## src/rtl/cfeb_data_rcvr.sv

```systemverilog
`default_nettype none
// ============================================================================
//  Module      : cfeb_data_rcvr
//  Description : Receiver for the CFEB readout link. Registers the strobed
//                16-bit word stream, delimits frames with ENDWORD or an idle
//                timeout, checks word count and the trailing CRC-16 (0x8005),
//                and writes {err, last, word} into a downstream FIFO.
//  Revision    : 1.0 - initial release
// ============================================================================
module cfeb_data_rcvr #(
    parameter int FRAME_WORDS = 96,
    parameter int TIMEOUT     = 255
) (
    input  logic        CLK25,
    input  logic        RST,
    input  logic [15:0] DATA,
    input  logic        LPUSH_B,
    input  logic        ENDWORD,
    input  logic        FIFO_FULL,
    output logic        FIFO_WE,
    output logic [17:0] FIFO_DATA,
    output logic        FRAME_DONE,
    output logic        CRC_ERR,
    output logic        WC_ERR,
    output logic        TMO_ERR,
    output logic        OVFL,
    output logic [11:0] FRAME_CNT,
    output logic [7:0]  ERR_CNT
);

    localparam logic [11:0] c_frame_words = 12'(FRAME_WORDS);
    localparam logic [15:0] c_timeout     = 16'(TIMEOUT);
    localparam logic [15:0] c_poly        = 16'h8005;

    typedef enum logic [0:0] {
        ST_IDLE = 1'b0,
        ST_RECV = 1'b1
    } state_t;

    state_t      r_state;
    state_t      w_state_next;

    logic [15:0] r_s1_data;
    logic        r_s1_strobe;
    logic        r_s1_end;

    logic [15:0] r_crc;
    logic [11:0] r_word_cnt;
    logic        r_drop;
    logic [15:0] r_idle_cnt;

    logic        w_data_word;
    logic        w_end_word;
    logic        w_timeout;
    logic        w_close;
    logic        w_write;
    logic        w_crc_bad;
    logic        w_wc_bad;
    logic        w_frame_err;
    logic [15:0] w_crc_next;
    logic [17:0] w_fifo_word;

    // One data word folded into the CRC, MSB first, bit-serial in one cycle.
    function automatic logic [15:0] f_crc_word(input logic [15:0] crc_in,
                                               input logic [15:0] d);
        logic [15:0] c;
        logic        fb;
        c = crc_in;
        for (int i = 15; i >= 0; i--) begin
            fb = c[15] ^ d[i];
            c  = {c[14:0], 1'b0} ^ (fb ? c_poly : 16'h0000);
        end
        return c;
    endfunction

    // Input stage: every decision below is taken on these registered copies.
    always_ff @(posedge CLK25) begin
        if (RST) begin
            r_s1_data   <= 16'h0000;
            r_s1_strobe <= 1'b0;
            r_s1_end    <= 1'b0;
        end else begin
            r_s1_data   <= DATA;
            r_s1_strobe <= ~LPUSH_B;
            r_s1_end    <= ENDWORD;
        end
    end

    // Word classification and frame-close conditions. A strobe in the cycle
    // the idle counter matures suppresses the timeout, so ENDWORD wins.
    always_comb begin
        w_data_word = r_s1_strobe & ~r_s1_end;
        w_end_word  = r_s1_strobe &  r_s1_end;
        w_timeout   = (r_state == ST_RECV) && !r_s1_strobe && (r_idle_cnt == c_timeout);
        w_close     = w_end_word | w_timeout;
        w_write     = w_data_word | w_close;
        w_crc_next  = f_crc_word(r_crc, r_s1_data);
        w_crc_bad   = (r_s1_data != r_crc);
        w_wc_bad    = (r_word_cnt != c_frame_words);
        // A closing word that is itself dropped still marks the frame bad.
        w_frame_err = w_timeout | w_crc_bad | w_wc_bad | r_drop | FIFO_FULL;
        if (w_timeout) begin
            w_fifo_word = {2'b11, 16'h0000};
        end else if (w_end_word) begin
            w_fifo_word = {w_frame_err, 1'b1, r_s1_data};
        end else begin
            w_fifo_word = {2'b00, r_s1_data};
        end
    end

    // State register.
    always_ff @(posedge CLK25) begin
        if (RST) begin
            r_state <= ST_IDLE;
        end else begin
            r_state <= w_state_next;
        end
    end

    // Next-state logic: a data word opens a frame, ENDWORD or timeout closes it.
    always_comb begin
        w_state_next = r_state;
        case (r_state)
            ST_IDLE: if (w_data_word) w_state_next = ST_RECV;
            ST_RECV: if (w_close)     w_state_next = ST_IDLE;
            default:                  w_state_next = ST_IDLE;
        endcase
    end

    // Per-frame tracking: running CRC, word count, drop flag, idle counter.
    always_ff @(posedge CLK25) begin
        if (RST) begin
            r_crc      <= 16'h0000;
            r_word_cnt <= 12'd0;
            r_drop     <= 1'b0;
            r_idle_cnt <= 16'd0;
        end else if (w_close) begin
            r_crc      <= 16'h0000;
            r_word_cnt <= 12'd0;
            r_drop     <= 1'b0;
            r_idle_cnt <= 16'd0;
        end else if (w_data_word) begin
            r_crc      <= w_crc_next;
            r_word_cnt <= (r_word_cnt == 12'hFFF) ? r_word_cnt : r_word_cnt + 12'd1;
            r_drop     <= r_drop | FIFO_FULL;
            r_idle_cnt <= 16'd0;
        end else if (r_state == ST_RECV) begin
            r_idle_cnt <= r_idle_cnt + 16'd1;
        end
    end

    // Registered FIFO write port and frame status/statistics.
    always_ff @(posedge CLK25) begin
        if (RST) begin
            FIFO_WE    <= 1'b0;
            FIFO_DATA  <= 18'h00000;
            FRAME_DONE <= 1'b0;
            CRC_ERR    <= 1'b0;
            WC_ERR     <= 1'b0;
            TMO_ERR    <= 1'b0;
            OVFL       <= 1'b0;
            FRAME_CNT  <= 12'd0;
            ERR_CNT    <= 8'd0;
        end else begin
            FIFO_WE    <= 1'b0;
            FRAME_DONE <= 1'b0;
            if (w_write) begin
                FIFO_DATA <= w_fifo_word;
                if (FIFO_FULL) begin
                    OVFL <= 1'b1;
                end else begin
                    FIFO_WE <= 1'b1;
                end
            end
            if (w_close) begin
                FRAME_DONE <= 1'b1;
                FRAME_CNT  <= FRAME_CNT + 12'd1;
                CRC_ERR    <= w_end_word & w_crc_bad;
                WC_ERR     <= w_timeout | w_wc_bad;
                TMO_ERR    <= w_timeout;
                if (w_frame_err && (ERR_CNT != 8'hFF)) begin
                    ERR_CNT <= ERR_CNT + 8'd1;
                end
            end
        end
    end

endmodule
`default_nettype wire

```

## config.mk

```make
export PLATFORM = asap7
export DESIGN_NAME = cfeb_data_rcvr
export DESIGN_NICKNAME = d
export VERILOG_FILES = /design/src/rtl/cfeb_data_rcvr.sv
export SDC_FILE = /design/constraint.sdc
export NUM_CORES = 1
export LEC_CHECK = 0
export BUFFER_PORTS_ARGS = -buffer_cell BUFx4_ASAP7_75t_R
export CAP_MARGIN = 20
export CORE_UTILIZATION = 40
export CORNER = TC
export DETAILED_ROUTE_END_ITERATION = 12
export MAX_ROUTING_LAYER = M5
export SLEW_MARGIN = 20
export SYNTH_ARGS = -nofsm -noshare
export SYNTH_HDL_FRONTEND = slang
export SYNTH_SLANG_ARGS = --single-unit
```

## constraint.sdc

```tcl
# times in ps, capacitances in fF
create_clock -name CLK25 -period 520 [get_ports CLK25]
set_clock_uncertainty 10 [all_clocks]
set_input_delay 104 -clock CLK25 [delete_from_list [all_inputs] [get_ports CLK25]]
set_output_delay 104 -clock CLK25 [all_outputs]
set_load 1 [all_outputs]
```

# Word-level counts from Yosys, hierarchy flattened
# Index checks and enable logic that the tools add are counted.
dict set report op_classes {
  n_mux 23
  order_cmp 0
  div_mod_pow 0
  multipliers 0
  bitwise 48
  shifts 0
  reduce_logical 10
  addsub 4
  n_eq_ne 5
}
# op n
set op_table {}
lappend op_table {{2-to-1 mux 16 bit} 16}
lappend op_table {{bitwise XOR 16 bit} 16}
lappend op_table {{2-to-1 mux 18 bit} 2}
lappend op_table {{adder 12 x 1 -> 12 bit (second input constant)} 2}
lappend op_table {{adder 16 x 1 -> 16 bit (second input constant)} 1}
lappend op_table {{equality test 16 x 8 -> 1 bit (second input constant)} 1}
lappend op_table {{!= test 16 bit} 1}
lappend op_table {{bitwise XOR 1 bit} 16}
lappend op_table {{equality test 12 bit (second input constant)} 1}
lappend op_table {{!= test 12 x 7 -> 1 bit (second input constant)} 1}
lappend op_table {{adder 8 x 1 -> 8 bit (second input constant)} 1}
lappend op_table {{!= test 8 bit (second input constant)} 1}
lappend op_table {{OR 1 bit} 8}
lappend op_table {{AND reduction 2 bit} 3}
lappend op_table {{inverter 1 bit} 5}
lappend op_table {{2-to-1 mux 1 bit} 4}
lappend op_table {{OR reduction 2 bit} 2}
lappend op_table {{AND 1 bit} 3}
lappend op_table {{logical AND 1 bit} 3}
lappend op_table {{OR reduction 3 bit} 1}
lappend op_table {{case mux 1 bit (2 select lines)} 1}
lappend op_table {{zero test 1 bit} 1}
dict set report totals {
  memories 0
  latch_bits 0
  inputBits 21
  mem_bits_ro 0
  wordCells 107
  mem_bits_rw 0
  output_inout_bits 44
  regBits 108
}

# Longest topological paths before layout
# Gate-level depths: netlist of run 1.
dict set report depth {
  word_depth 48
  ltp_mapped 9
  mapped_depth_nobuf 8
}

# Worst setup path after synthesis of run 1
# Ideal clock, no wire load.
dict set report synth_path {
  path_type {flip-flop to flip-flop}
  start {reg r_state}
  end {reg r_idle_cnt[15]}
  t_arrival_ps 383.8
  setup_time_ps 17.3
  slack_ps 108.8
  stages_incl_launch_ff 9
  synth_period_minus_slack_ps 411.2
  path_cell_list {DFFHQNx1 > OR5x1 > OR3x1 > OR3x1 > OR4x1 > OR2x2 > OR4x1 > XOR2x2 > AND2x2}
}
dict set report synth_via {
  elab_chain_cells 4
}
# element line
set synth_rtl {}
lappend synth_rtl {{from (decl)} 40} ;# state_t r_state;
lappend synth_rtl {{from (signal assigned)} 116} ;# r_state <= w_state_next;
lappend synth_rtl {{logical AND 1 bit (2 in series)} 94} ;# w_timeout = (r_state == ST_RECV) && !r_s1_strobe && (r_idle_cnt == c_timeout);
lappend synth_rtl {{OR 1 bit} 95} ;# w_close = w_end_word | w_timeout;
lappend synth_rtl {{OR reduction 3 bit (no line)} --}
lappend synth_rtl {{to (signal assigned)} 148} ;# r_idle_cnt <= r_idle_cnt + 16'd1;
lappend synth_rtl {{to (decl)} 50} ;# logic [15:0] r_idle_cnt;
# Several ways; a longest one is shown, not always the timed one.
# A chain may end at the register's enable or synchronous reset.

# Worst setup path after layout of run 1
# Ends and elaborated chain as after synthesis.

==> results.yml, run 1 <==
routing:
  viasPerCell: 6.37
  dr_wl_m3_um: 499
  drt-m2-wl_um: 484
  drtIter0Drc: 71
  drcViolationCount: 0
  routed_wl_um: 1090
  routed-wl-m4_um: 67
  vias: 4062
  first_pass_iters: 3
  post_drt_wl_per_cell_um: 1.71
  ant_nets: 0
yosys:
  synth-simple-area-share_pct: 23.0
  seq_area_frac_synth_pct: 45.9
  synthesis.area_sq_um: 68.6
  synth_compound_area_share_pct: 11.6
  synth_comb_area_leader: "simple AND/OR/NAND/NOR gates"
  yosys.area_share.xor_xnor_pct: 14.1
  ys_warn_count: 1
  synth.avg_cell_area_sq_um: 0.144
  synth_top_area_cell: "DFFHQNx1"
  yosys-top-cells-area: "DFFHQNx1 (46%), XNOR2x2 (8.9%), XOR2x2 (4.9%)"
  synthAdderAreaFrac_pct: 0
  synthDominantCellAreaShare_pct: 45.9
  ys_types: 27
  synth_cells: 477
  synth.net_count: 498
  synth_seq_cells: 108
power:
  powerDensity_nw_per_um2: 6290
  p_leak_nw: 72.4
  p_int_w: 0.000371
  p_switching_w: 0.000122
  swShare_pct: 24.8
  power_frac_seq_pct: 52.8
  ir_worst_vdd_v: 0.00211
  p_clk_share_pct: 25.0
  pwr-share-comb_pct: 22.2
critical_path:
  criticalPathCategory: "reg -> reg"
  cp-end-kind: "flip-flop"
  critPathMaxFanout: 6
  cp.required_ps: 564
  arrival_ps: 475
  r2r_cells: 8
  crit_start: "r_state"
  worstReg2RegStart: "r_state"
  start_kind: "flip-flop"
timing:
  setup_tns_ps: 0
  drv_slew: 0
  fin_crit_sh_pct: 83.0
  setup_viol: 0
  hold_violations: 0
  clock.fmax_ghz: 2.32
  rsz0062_at_grt: "no"
  worst_hold_slack_ps: 40.2
  setup_ws_ps: 88.6
  min_period_ps: 431
  tightest_slew_ps: 172
  relSlewSlack_pct: 46.3
floorplan:
  die-area_sq_um: 228
  die_w_um: 15.1
  design.core.area_sq_um: 169
  start_util_pct: 40.5
  io_pins: 65
  die_h_um: 15.1
  fp-row-count: 48
finish:
  layout_commonest_cell: "DFFHQNx1"
  ff_latch_area_sq_um: 31.5
  drive_gt1_share_pct: 38.7
  nets: 559
  n_antenna_cell: 0
  final_util_pct: 46.3
  final_cells: 638
  area_delta_synth_final_pct: 14.3
  final_cell_mix: "DFFHQNx1 (108), BUFx4 (73), INVx1 (55), NAND2x1 (38), XNOR2x2 (38)"
  multi_input_area_sq_um: 33.4
  fillerInstances: 820
global_routing:
  grt-ovfl-total: 0
  first_global_vias: 3865
  grt_pass1_wl_um: 1790
  track_usage_pct: 7.91
  grt_max_degree: 40
worst_hold_path:
  holdPathStages: 1
  hold_path.startpoint: "r_s1_data[2]"
  min_path_type: "reg -> reg"
placed_design:
  io_buffers: 64
  hpwl_um: 781
  pre_cts_ws_ps: 89.3
  dp_cells: 623
  place_congestion: 0.597
run_status:
  outcome: "finished, final reports clean"
clock_network:
  cts_setup_buffers: 0
  h-tree-depth: 3
  clkTransAtPathRegs_ps: 30
  postCtsResizedCells: 0
  cts_buffers: 9
  cts_tree: "done"
  cts.path.max_buffers: 2
  root_buffer: "BUFx4"
  cts.sinks: 108
  clock_latency_ps: 67
  ctsHoldBuffers: 0
job:
  maxCapViolCount: 0
cell type report:
cell class / count / area share, %
Tap cell: 96 / 3.57
Sequential cell: 108 / 40.2
Timing Repair Buffer: 67 / 8.67
Clock buffer: 14 / 1.86
Inverter: 55 / 3.07
Clock inverter: 1 / 0.0930
Multi-Input combinational cell: 297 / 42.6
synth_stat cells:
library cell / count
OA21x2: 4
NOR2x1: 10
AND2x4: 1
BUFx2: 16
INVx1: 55
AND3x1: 33
XNOR2x2: 38
OR5x1: 5
AOI21x1: 7
NAND2x1: 38
NOR3x1: 1
OAI22x1: 16
AO21x1: 4
OR2x2: 12
XNOR2x1: 1
AO31x2: 1
AND5x1: 3
XOR2x2: 21
AND2x2: 34
OR3x1: 15
BUFx6f: 1
OAI21x1: 14
AND4x1: 8
OR4x1: 13
OA211x2: 17
AOI211x1: 1
DFFHQNx1: 108
through the flow:
step           instance area, sq um  total power [W]
3_5_place_dp                   76.9         0.000381
4_1_cts                        78.4         0.000498
2_1_floorplan                  68.6         0.000367
3_3_place_gp                   76.9         0.000381
5_1_grt                        78.4         0.000508
6_report                       78.4         0.000493
power groups by stage:
stage	clock (W)	combinational, W	sequential, W
after floorplan	0	0.0000970	0.000270
after global placement	0	0.000110	0.000271
after detailed placement	0	0.000110	0.000271
after CTS	0.000127	0.000110	0.000260
after global routing	0.000133	0.000114	0.000261
final	0.000123	0.000109	0.000260
cell families (layout without fill, tap and decap cells):
logic type / Yosys count / count (layout)
and+or+nand+nor: 173 / 173
buffers and inverters: 72 / 137
DFF: 108 / 108
AOI/OAI and AO/OA: 64 / 64
xor gates and xnor gates: 60 / 60
worst max-delay path: stages, from the launching register on:
cell and delay (ps):
DFFHQNx1 74, OR5x1 59, OR3x1 43, OR3x1 46, OR4x1 50, OR2x2 35
OR4x1 46, XOR2x2 37, AND2x2 19
per-layer routing:
layer	global-route usage, %	part of all wire [%]	vias up
M5	2.55	3.6	0
M1	-	-	1695
M2	13.9	44	2161
M3	11.4	46	164
M7	-	0	-
M6	-	0	0
M4	2.05	6.1	42
registers in the layout, indices dropped and copies added, names as in the netlist, 8 cells and up:
| name | count |
|---|---|
| FRAME_CNT | 12 |
| r_word_cnt | 12 |
| FIFO_DATA | 18 |
| r_idle_cnt | 16 |
| r_crc | 16 |
| r_s1_data | 16 |
| ERR_CNT | 8 |
final timing paths:
| check | to | slack [ps] |
|---|---|---|
| max | r_idle_cnt[15] | 89 |
| min | FIFO_DATA[2] | 40 |
| max reg2reg | r_idle_cnt[15] | 89 |
| min reg2reg | FIFO_DATA[2] | 40 |
No activity file was read; power rests on OpenSTA's default activity.
==> run 2, diff against run 1 <==
==> constraint.sdc (replaced) <==
# times in ps, capacitances in fF
create_clock -name CLK25 -period 374 [get_ports CLK25]
set_clock_uncertainty 10 [all_clocks]
set_input_delay 74.8 -clock CLK25 [delete_from_list [all_inputs] [get_ports CLK25]]
set_output_delay 74.8 -clock CLK25 [all_outputs]
set_load 1 [all_outputs]
==> run 2 against run 1 <==
Compared with the run above:
- critical path depth stayed put
- non-clock buffer count grew 28
- flip-flop and latch count unchanged
- sequential power is 39% higher
- clock power rose by 80%
- cell area is 4.3% higher
- register-to-register slack got worse by 82 ps
- die area unchanged
- routed wire length rose by 5.0%
- power rose by 50%
- combinational power is 43% higher
- sequential share of layout area fell by 1.6 points
- critical path type unchanged
- largest power group unchanged
- highest routed layer unchanged
==> results.yml, run 2 (synthesis results as in run 1) <==
run_status:
  outcome: "finished, final reports clean"
timing:
  fin_crit_sh_pct: 98.1
  relSlewSlack_pct: 62.9
  min_period_ps: 367
  tightest_slew_ps: 119
  clock.fmax_ghz: 2.73
  drv_slew: 0
  setup_ws_ps: 7.04
  setup_tns_ps: 0
  rsz0062_at_grt: "yes"
  hold_violations: 0
  setup_viol: 0
power:
  p_int_w: 0.000562
  power_frac_seq_pct: 48.8
  p_clk_share_pct: 30.1
  p_leak_nw: 79.0
  pwr-share-comb_pct: 21.1
  ir_worst_vdd_v: 0.00344
  p_switching_w: 0.000177
  powerDensity_nw_per_um2: 9050
  swShare_pct: 23.9
clock_network:
  h-tree-depth: 3
  cts_buffers: 9
  postCtsResizedCells: 0
  clock_latency_ps: 68
  cts.path.max_buffers: 2
  clkTransAtPathRegs_ps: 31
  root_buffer: "BUFx4"
  cts_tree: "done"
  cts.sinks: 108
  ctsHoldBuffers: 0
critical_path:
  r2r-end: "FRAME_CNT[6]"
  worstReg2RegStart: "r_idle_cnt[3]"
  arrival_ps: 412
  ff2ff_setup_slack_ps: 7
  crit_start: "r_idle_cnt[3]"
  start_kind: "flip-flop"
  critPathMaxFanout: 4
  criticalPathCategory: "reg -> reg"
  cp.required_ps: 419
  cp-end-kind: "flip-flop"
  r2r_cells: 8
routing:
  first_pass_iters: 3
  viasPerCell: 6.18
  vias: 4123
  drcViolationCount: 0
  ant_nets: 0
  post_drt_wl_per_cell_um: 1.72
  routed_wl_um: 1150
  drtIter0Drc: 35
placed_design:
  pre_cts_ws_ps: 1.01
  dp_cells: 647
  place_congestion: 0.559
  io_buffers: 64
  hpwl_um: 851
finish:
  final_cells: 667
  nets: 587
  fillerInstances: 827
  regMostFlops: "FIFO_DATA"
  area_delta_synth_final_pct: 19.2
  final_util_pct: 48.3
  final_cell_mix: "DFFHQNx1 (108), BUFx4 (73), INVx1 (55), NAND2x1 (38), XNOR2x2 (38)"
  drive_gt1_share_pct: 41.9
  largest_register_ffs: 18
  n_antenna_cell: 0
  layout_commonest_cell: "DFFHQNx1"
job:
  maxCapViolCount: 0
global_routing:
  grt_max_degree: 29
  track_usage_pct: 8.34
  first_global_vias: 4095
  grt_pass1_wl_um: 1890
  grt-ovfl-total: 0
floorplan:
  fp-row-count: 48
  die_w_um: 15.1
  die-area_sq_um: 228
  io_pins: 65
  start_util_pct: 40.5
  die_h_um: 15.1
  design.core.area_sq_um: 169
worst_hold_path:
  min_path_type: "in -> reg"
  hold_path.startpoint: "LPUSH_B"
  holdPathStages: 2
  hold_end: "r_s1_strobe"
run 2: routing by layer:
metal  vias up  global-route usage, %  routed length, um
M2        2201                   14.4                502
M7           -                      -                  0
M6           0                      -                  0
M5           0                   2.23                 37
M4          36                   2.23                 64
M1        1753                      -                  -
M3         133                   12.5                542
run 2: final cells by class:
type	count	area, sq um	area share, %
Clock buffer	15	2.17	2.66
Clock inverter	1	0.0729	0.0892
Inverter	55	2.41	2.94
Multi-Input combinational cell	297	33.4	40.8
Sequential cell	108	31.5	38.5
Tap cell	96	2.80	3.42
Timing Repair Buffer	95	9.42	11.5
run 2: what timing repair did:
action	CTS	global route
pin swaps	1	13
cloned	0	0
endpoints found under the setup margin	2	4
setup buffers	1	3
run 2: worst max path at each step:
stage | end
after CTS | FRAME_CNT[6]
after global routing | FRAME_CNT[4]
after global placement | r_idle_cnt[15]
after floorplan | r_idle_cnt[15]
after detailed placement | r_idle_cnt[15]
final | FRAME_CNT[6]
run 2: worst max-delay path, stage by stage, from the launching register on:
cell and delay (ps):
DFFHQNx1 63, OR4x1 37, OR5x1 44, OR4x1 42
AND2x4 25, OR4x1 47, OR4x1 45, NAND2x1 15
OA211x2 27
run 2: stage by stage:
stage          hold slack [ps]  cell area, sq um  power [W]
2_1_floorplan             41.1              68.6   0.000511
5_1_grt                   5.55              81.7   0.000759
3_5_place_dp              42.7              79.1   0.000532
6_report                  11.0              81.7   0.000739
4_1_cts                   8.41              81.5   0.000744
3_3_place_gp              42.5              79.1   0.000532
run 2: power by group through the flow:
stage / Clock [W] / Sequential (W) / Combinational [W]
4_1_cts: 0.000226 / 0.000361 / 0.000157
3_3_place_gp: 0 / 0.000376 / 0.000156
3_5_place_dp: 0 / 0.000376 / 0.000156
5_1_grt: 0.000235 / 0.000361 / 0.000163
6_report: 0.000222 / 0.000361 / 0.000156
2_1_floorplan: 0 / 0.000376 / 0.000135
==> run 3, diff against run 2 <==
==> constraint.sdc (replaced) <==
# times in ps, capacitances in fF
create_clock -name CLK25 -period 410 [get_ports CLK25]
set_clock_uncertainty 10 [all_clocks]
set_input_delay 82 -clock CLK25 [delete_from_list [all_inputs] [get_ports CLK25]]
set_output_delay 82 -clock CLK25 [all_outputs]
set_load 1 [all_outputs]
==> run 3 against run 2 <==
Compared with the run above:
- die area did not move
- sequential power fell by 8.6%
- register-to-register slack improved by 5 ps
- hold slack improved by 7.1 ps
- fmax fell by 7.9%
- critical path depth did not move
- setup slack improved by 4.6 ps
- power fell by 9.9%
- first-iteration DRC count rose by 37%
==> results.yml, run 3 (synthesis results as in run 1) <==
run_status:
  outcome: "finished, final reports clean"
global_routing:
  track_usage_pct: 8.08
  grt_pass1_wl_um: 1850
  grt-ovfl-total: 0
  grt_max_degree: 29
  first_global_vias: 4027
routing:
  dr_wl_m3_um: 514
  viasPerCell: 6.23
  drtIter0Drc: 48
  first_pass_iters: 3
  post_drt_wl_per_cell_um: 1.71
  routed_wl_um: 1110
  ant_nets: 0
  routed-wl-m4_um: 59
  vias: 4038
  drcViolationCount: 0
  drt-m2-wl_um: 497
power:
  swShare_pct: 24.2
  power_frac_seq_pct: 49.6
  p_leak_nw: 75.0
  p_int_w: 0.000505
  powerDensity_nw_per_um2: 8350
  p_clk_share_pct: 29.3
  pwr-share-comb_pct: 21.1
  ir_worst_vdd_v: 0.00239
  p_switching_w: 0.000161
critical_path:
  ff2ff_setup_slack_ps: 12
  cp-end-kind: "flip-flop"
  criticalPathCategory: "reg -> reg"
  arrival_ps: 443
  critPathMaxFanout: 9
  cp.required_ps: 455
  crit_start: "r_idle_cnt[7]"
  r2r_cells: 8
  r2r-end: "FRAME_CNT[6]"
  worstReg2RegStart: "r_idle_cnt[7]"
  start_kind: "flip-flop"
clock_network:
  ctsHoldBuffers: 0
  cts_buffers: 9
  cts_setup_buffers: 0
  clock_latency_ps: 67
  postCtsResizedCells: 0
  cts_tree: "done"
  clkTransAtPathRegs_ps: 29
  h-tree-depth: 3
  cts.path.max_buffers: 2
  cts.sinks: 108
  root_buffer: "BUFx4"
timing:
  rsz0062_at_grt: "no"
  clock.fmax_ghz: 2.51
  hold_violations: 0
  setup_ws_ps: 11.6
  drv_slew: 0
  setup_viol: 0
  worst_hold_slack_ps: 18.1
  relSlewSlack_pct: 61.9
  min_period_ps: 398
  tightest_slew_ps: 122
  fin_crit_sh_pct: 97.2
placed_design:
  dpl_cell_area_sq_um: 77.7
  dp_cells: 632
  pre_cts_ws_ps: 12.1
  place_congestion: 0.590
  hpwl_um: 810
  io_buffers: 64
finish:
  stdcell_area_sq_um: 79.8
  fillerInstances: 847
  area_delta_synth_final_pct: 16.3
  regMostFlops: "FIFO_DATA"
  n_antenna_cell: 0
  final_cell_mix: "DFFHQNx1 (108), BUFx4 (73), INVx1 (55), NAND2x1 (38), XNOR2x2 (38)"
  layout_commonest_cell: "DFFHQNx1"
  final_cells: 648
  drive_gt1_share_pct: 39.9
  largest_register_ffs: 18
  nets: 568
worst_hold_path:
  hold_path.startpoint: "LPUSH_B"
  hold_end: "r_s1_strobe"
  holdPathStages: 2
  min_path_type: "in -> reg"
job:
  maxCapViolCount: 0
floorplan:
  die-area_sq_um: 228
  io_pins: 65
  start_util_pct: 40.5
  design.core.area_sq_um: 169
  die_w_um: 15.1
  die_h_um: 15.1
  fp-row-count: 48
## run 3: cell count changes in the layout (fill, tap and decap cells not counted)
cell,before,now
BUFx10,0,2
BUFx24,2,1
BUFx6f,3,0
BUFx3,28,12
BUFx2,2,1
## run 3: power groups by stage
stage          Combinational (W)  Clock (W)  Sequential, W
3_5_place_dp            0.000141          0       0.000344
5_1_grt                 0.000147   0.000207       0.000331
6_report                0.000140   0.000195       0.000330
3_3_place_gp            0.000140          0       0.000344
2_1_floorplan           0.000123          0       0.000343
4_1_cts                 0.000142   0.000199       0.000330
## run 3: worst max path at each step
| stage | endpoint | depth (start not counted) |
|---|---|---|
| 2_1_floorplan | r_idle_cnt[15] | 8 |
| 3_3_place_gp | r_idle_cnt[15] | 8 |
| 3_5_place_dp | r_idle_cnt[15] | 8 |
| 4_1_cts | FRAME_CNT[6] | 8 |
| 5_1_grt | FRAME_CNT[6] | 8 |
| 6_report | FRAME_CNT[6] | 8 |
## run 3: layout make-up
type                       instances  area [sq um]  share of cell area, %
inverter                          55          2.41                   3.01
sequential                       108          31.5                   39.5
tap                               96          2.80                   3.51
multi-input combinational        297          33.4                   41.8
clock inverter                     1        0.0729                 0.0914
clock buffer                      15          2.07                   2.59
timing repair buffer              76          7.58                   9.50
## run 3: per-layer routing
layer,part of all wire [%],global-route usage (%),vias up
M7,0,-,-
M6,0,-,0
M5,3.2,2.46,0
M4,5.3,1.86,39
M3,46,11.9,125
M2,45,14.2,2159
M1,-,-,1715
## run 3: through the flow
step / setup TNS, ps / utilization, % / power (W)
after detailed placement: 0 / 45.9 / 0.000484
after CTS: 0 / 47.1 / 0.000671
after global routing: 0 / 47.1 / 0.000684
after global placement: 0 / 45.9 / 0.000484
final: 0 / 47.1 / 0.000666
after floorplan: -1.18 / - / 0.000466
## run 3: critical path, cell delays in order (launching register included)
cell and delay, ps:
DFFHQNx1 63, OR4x1 42, OR5x1 54, OR4x1 46, AND2x4 29, OR4x1 53, OR4x1 47, NAND2x1 13
OA211x2 28
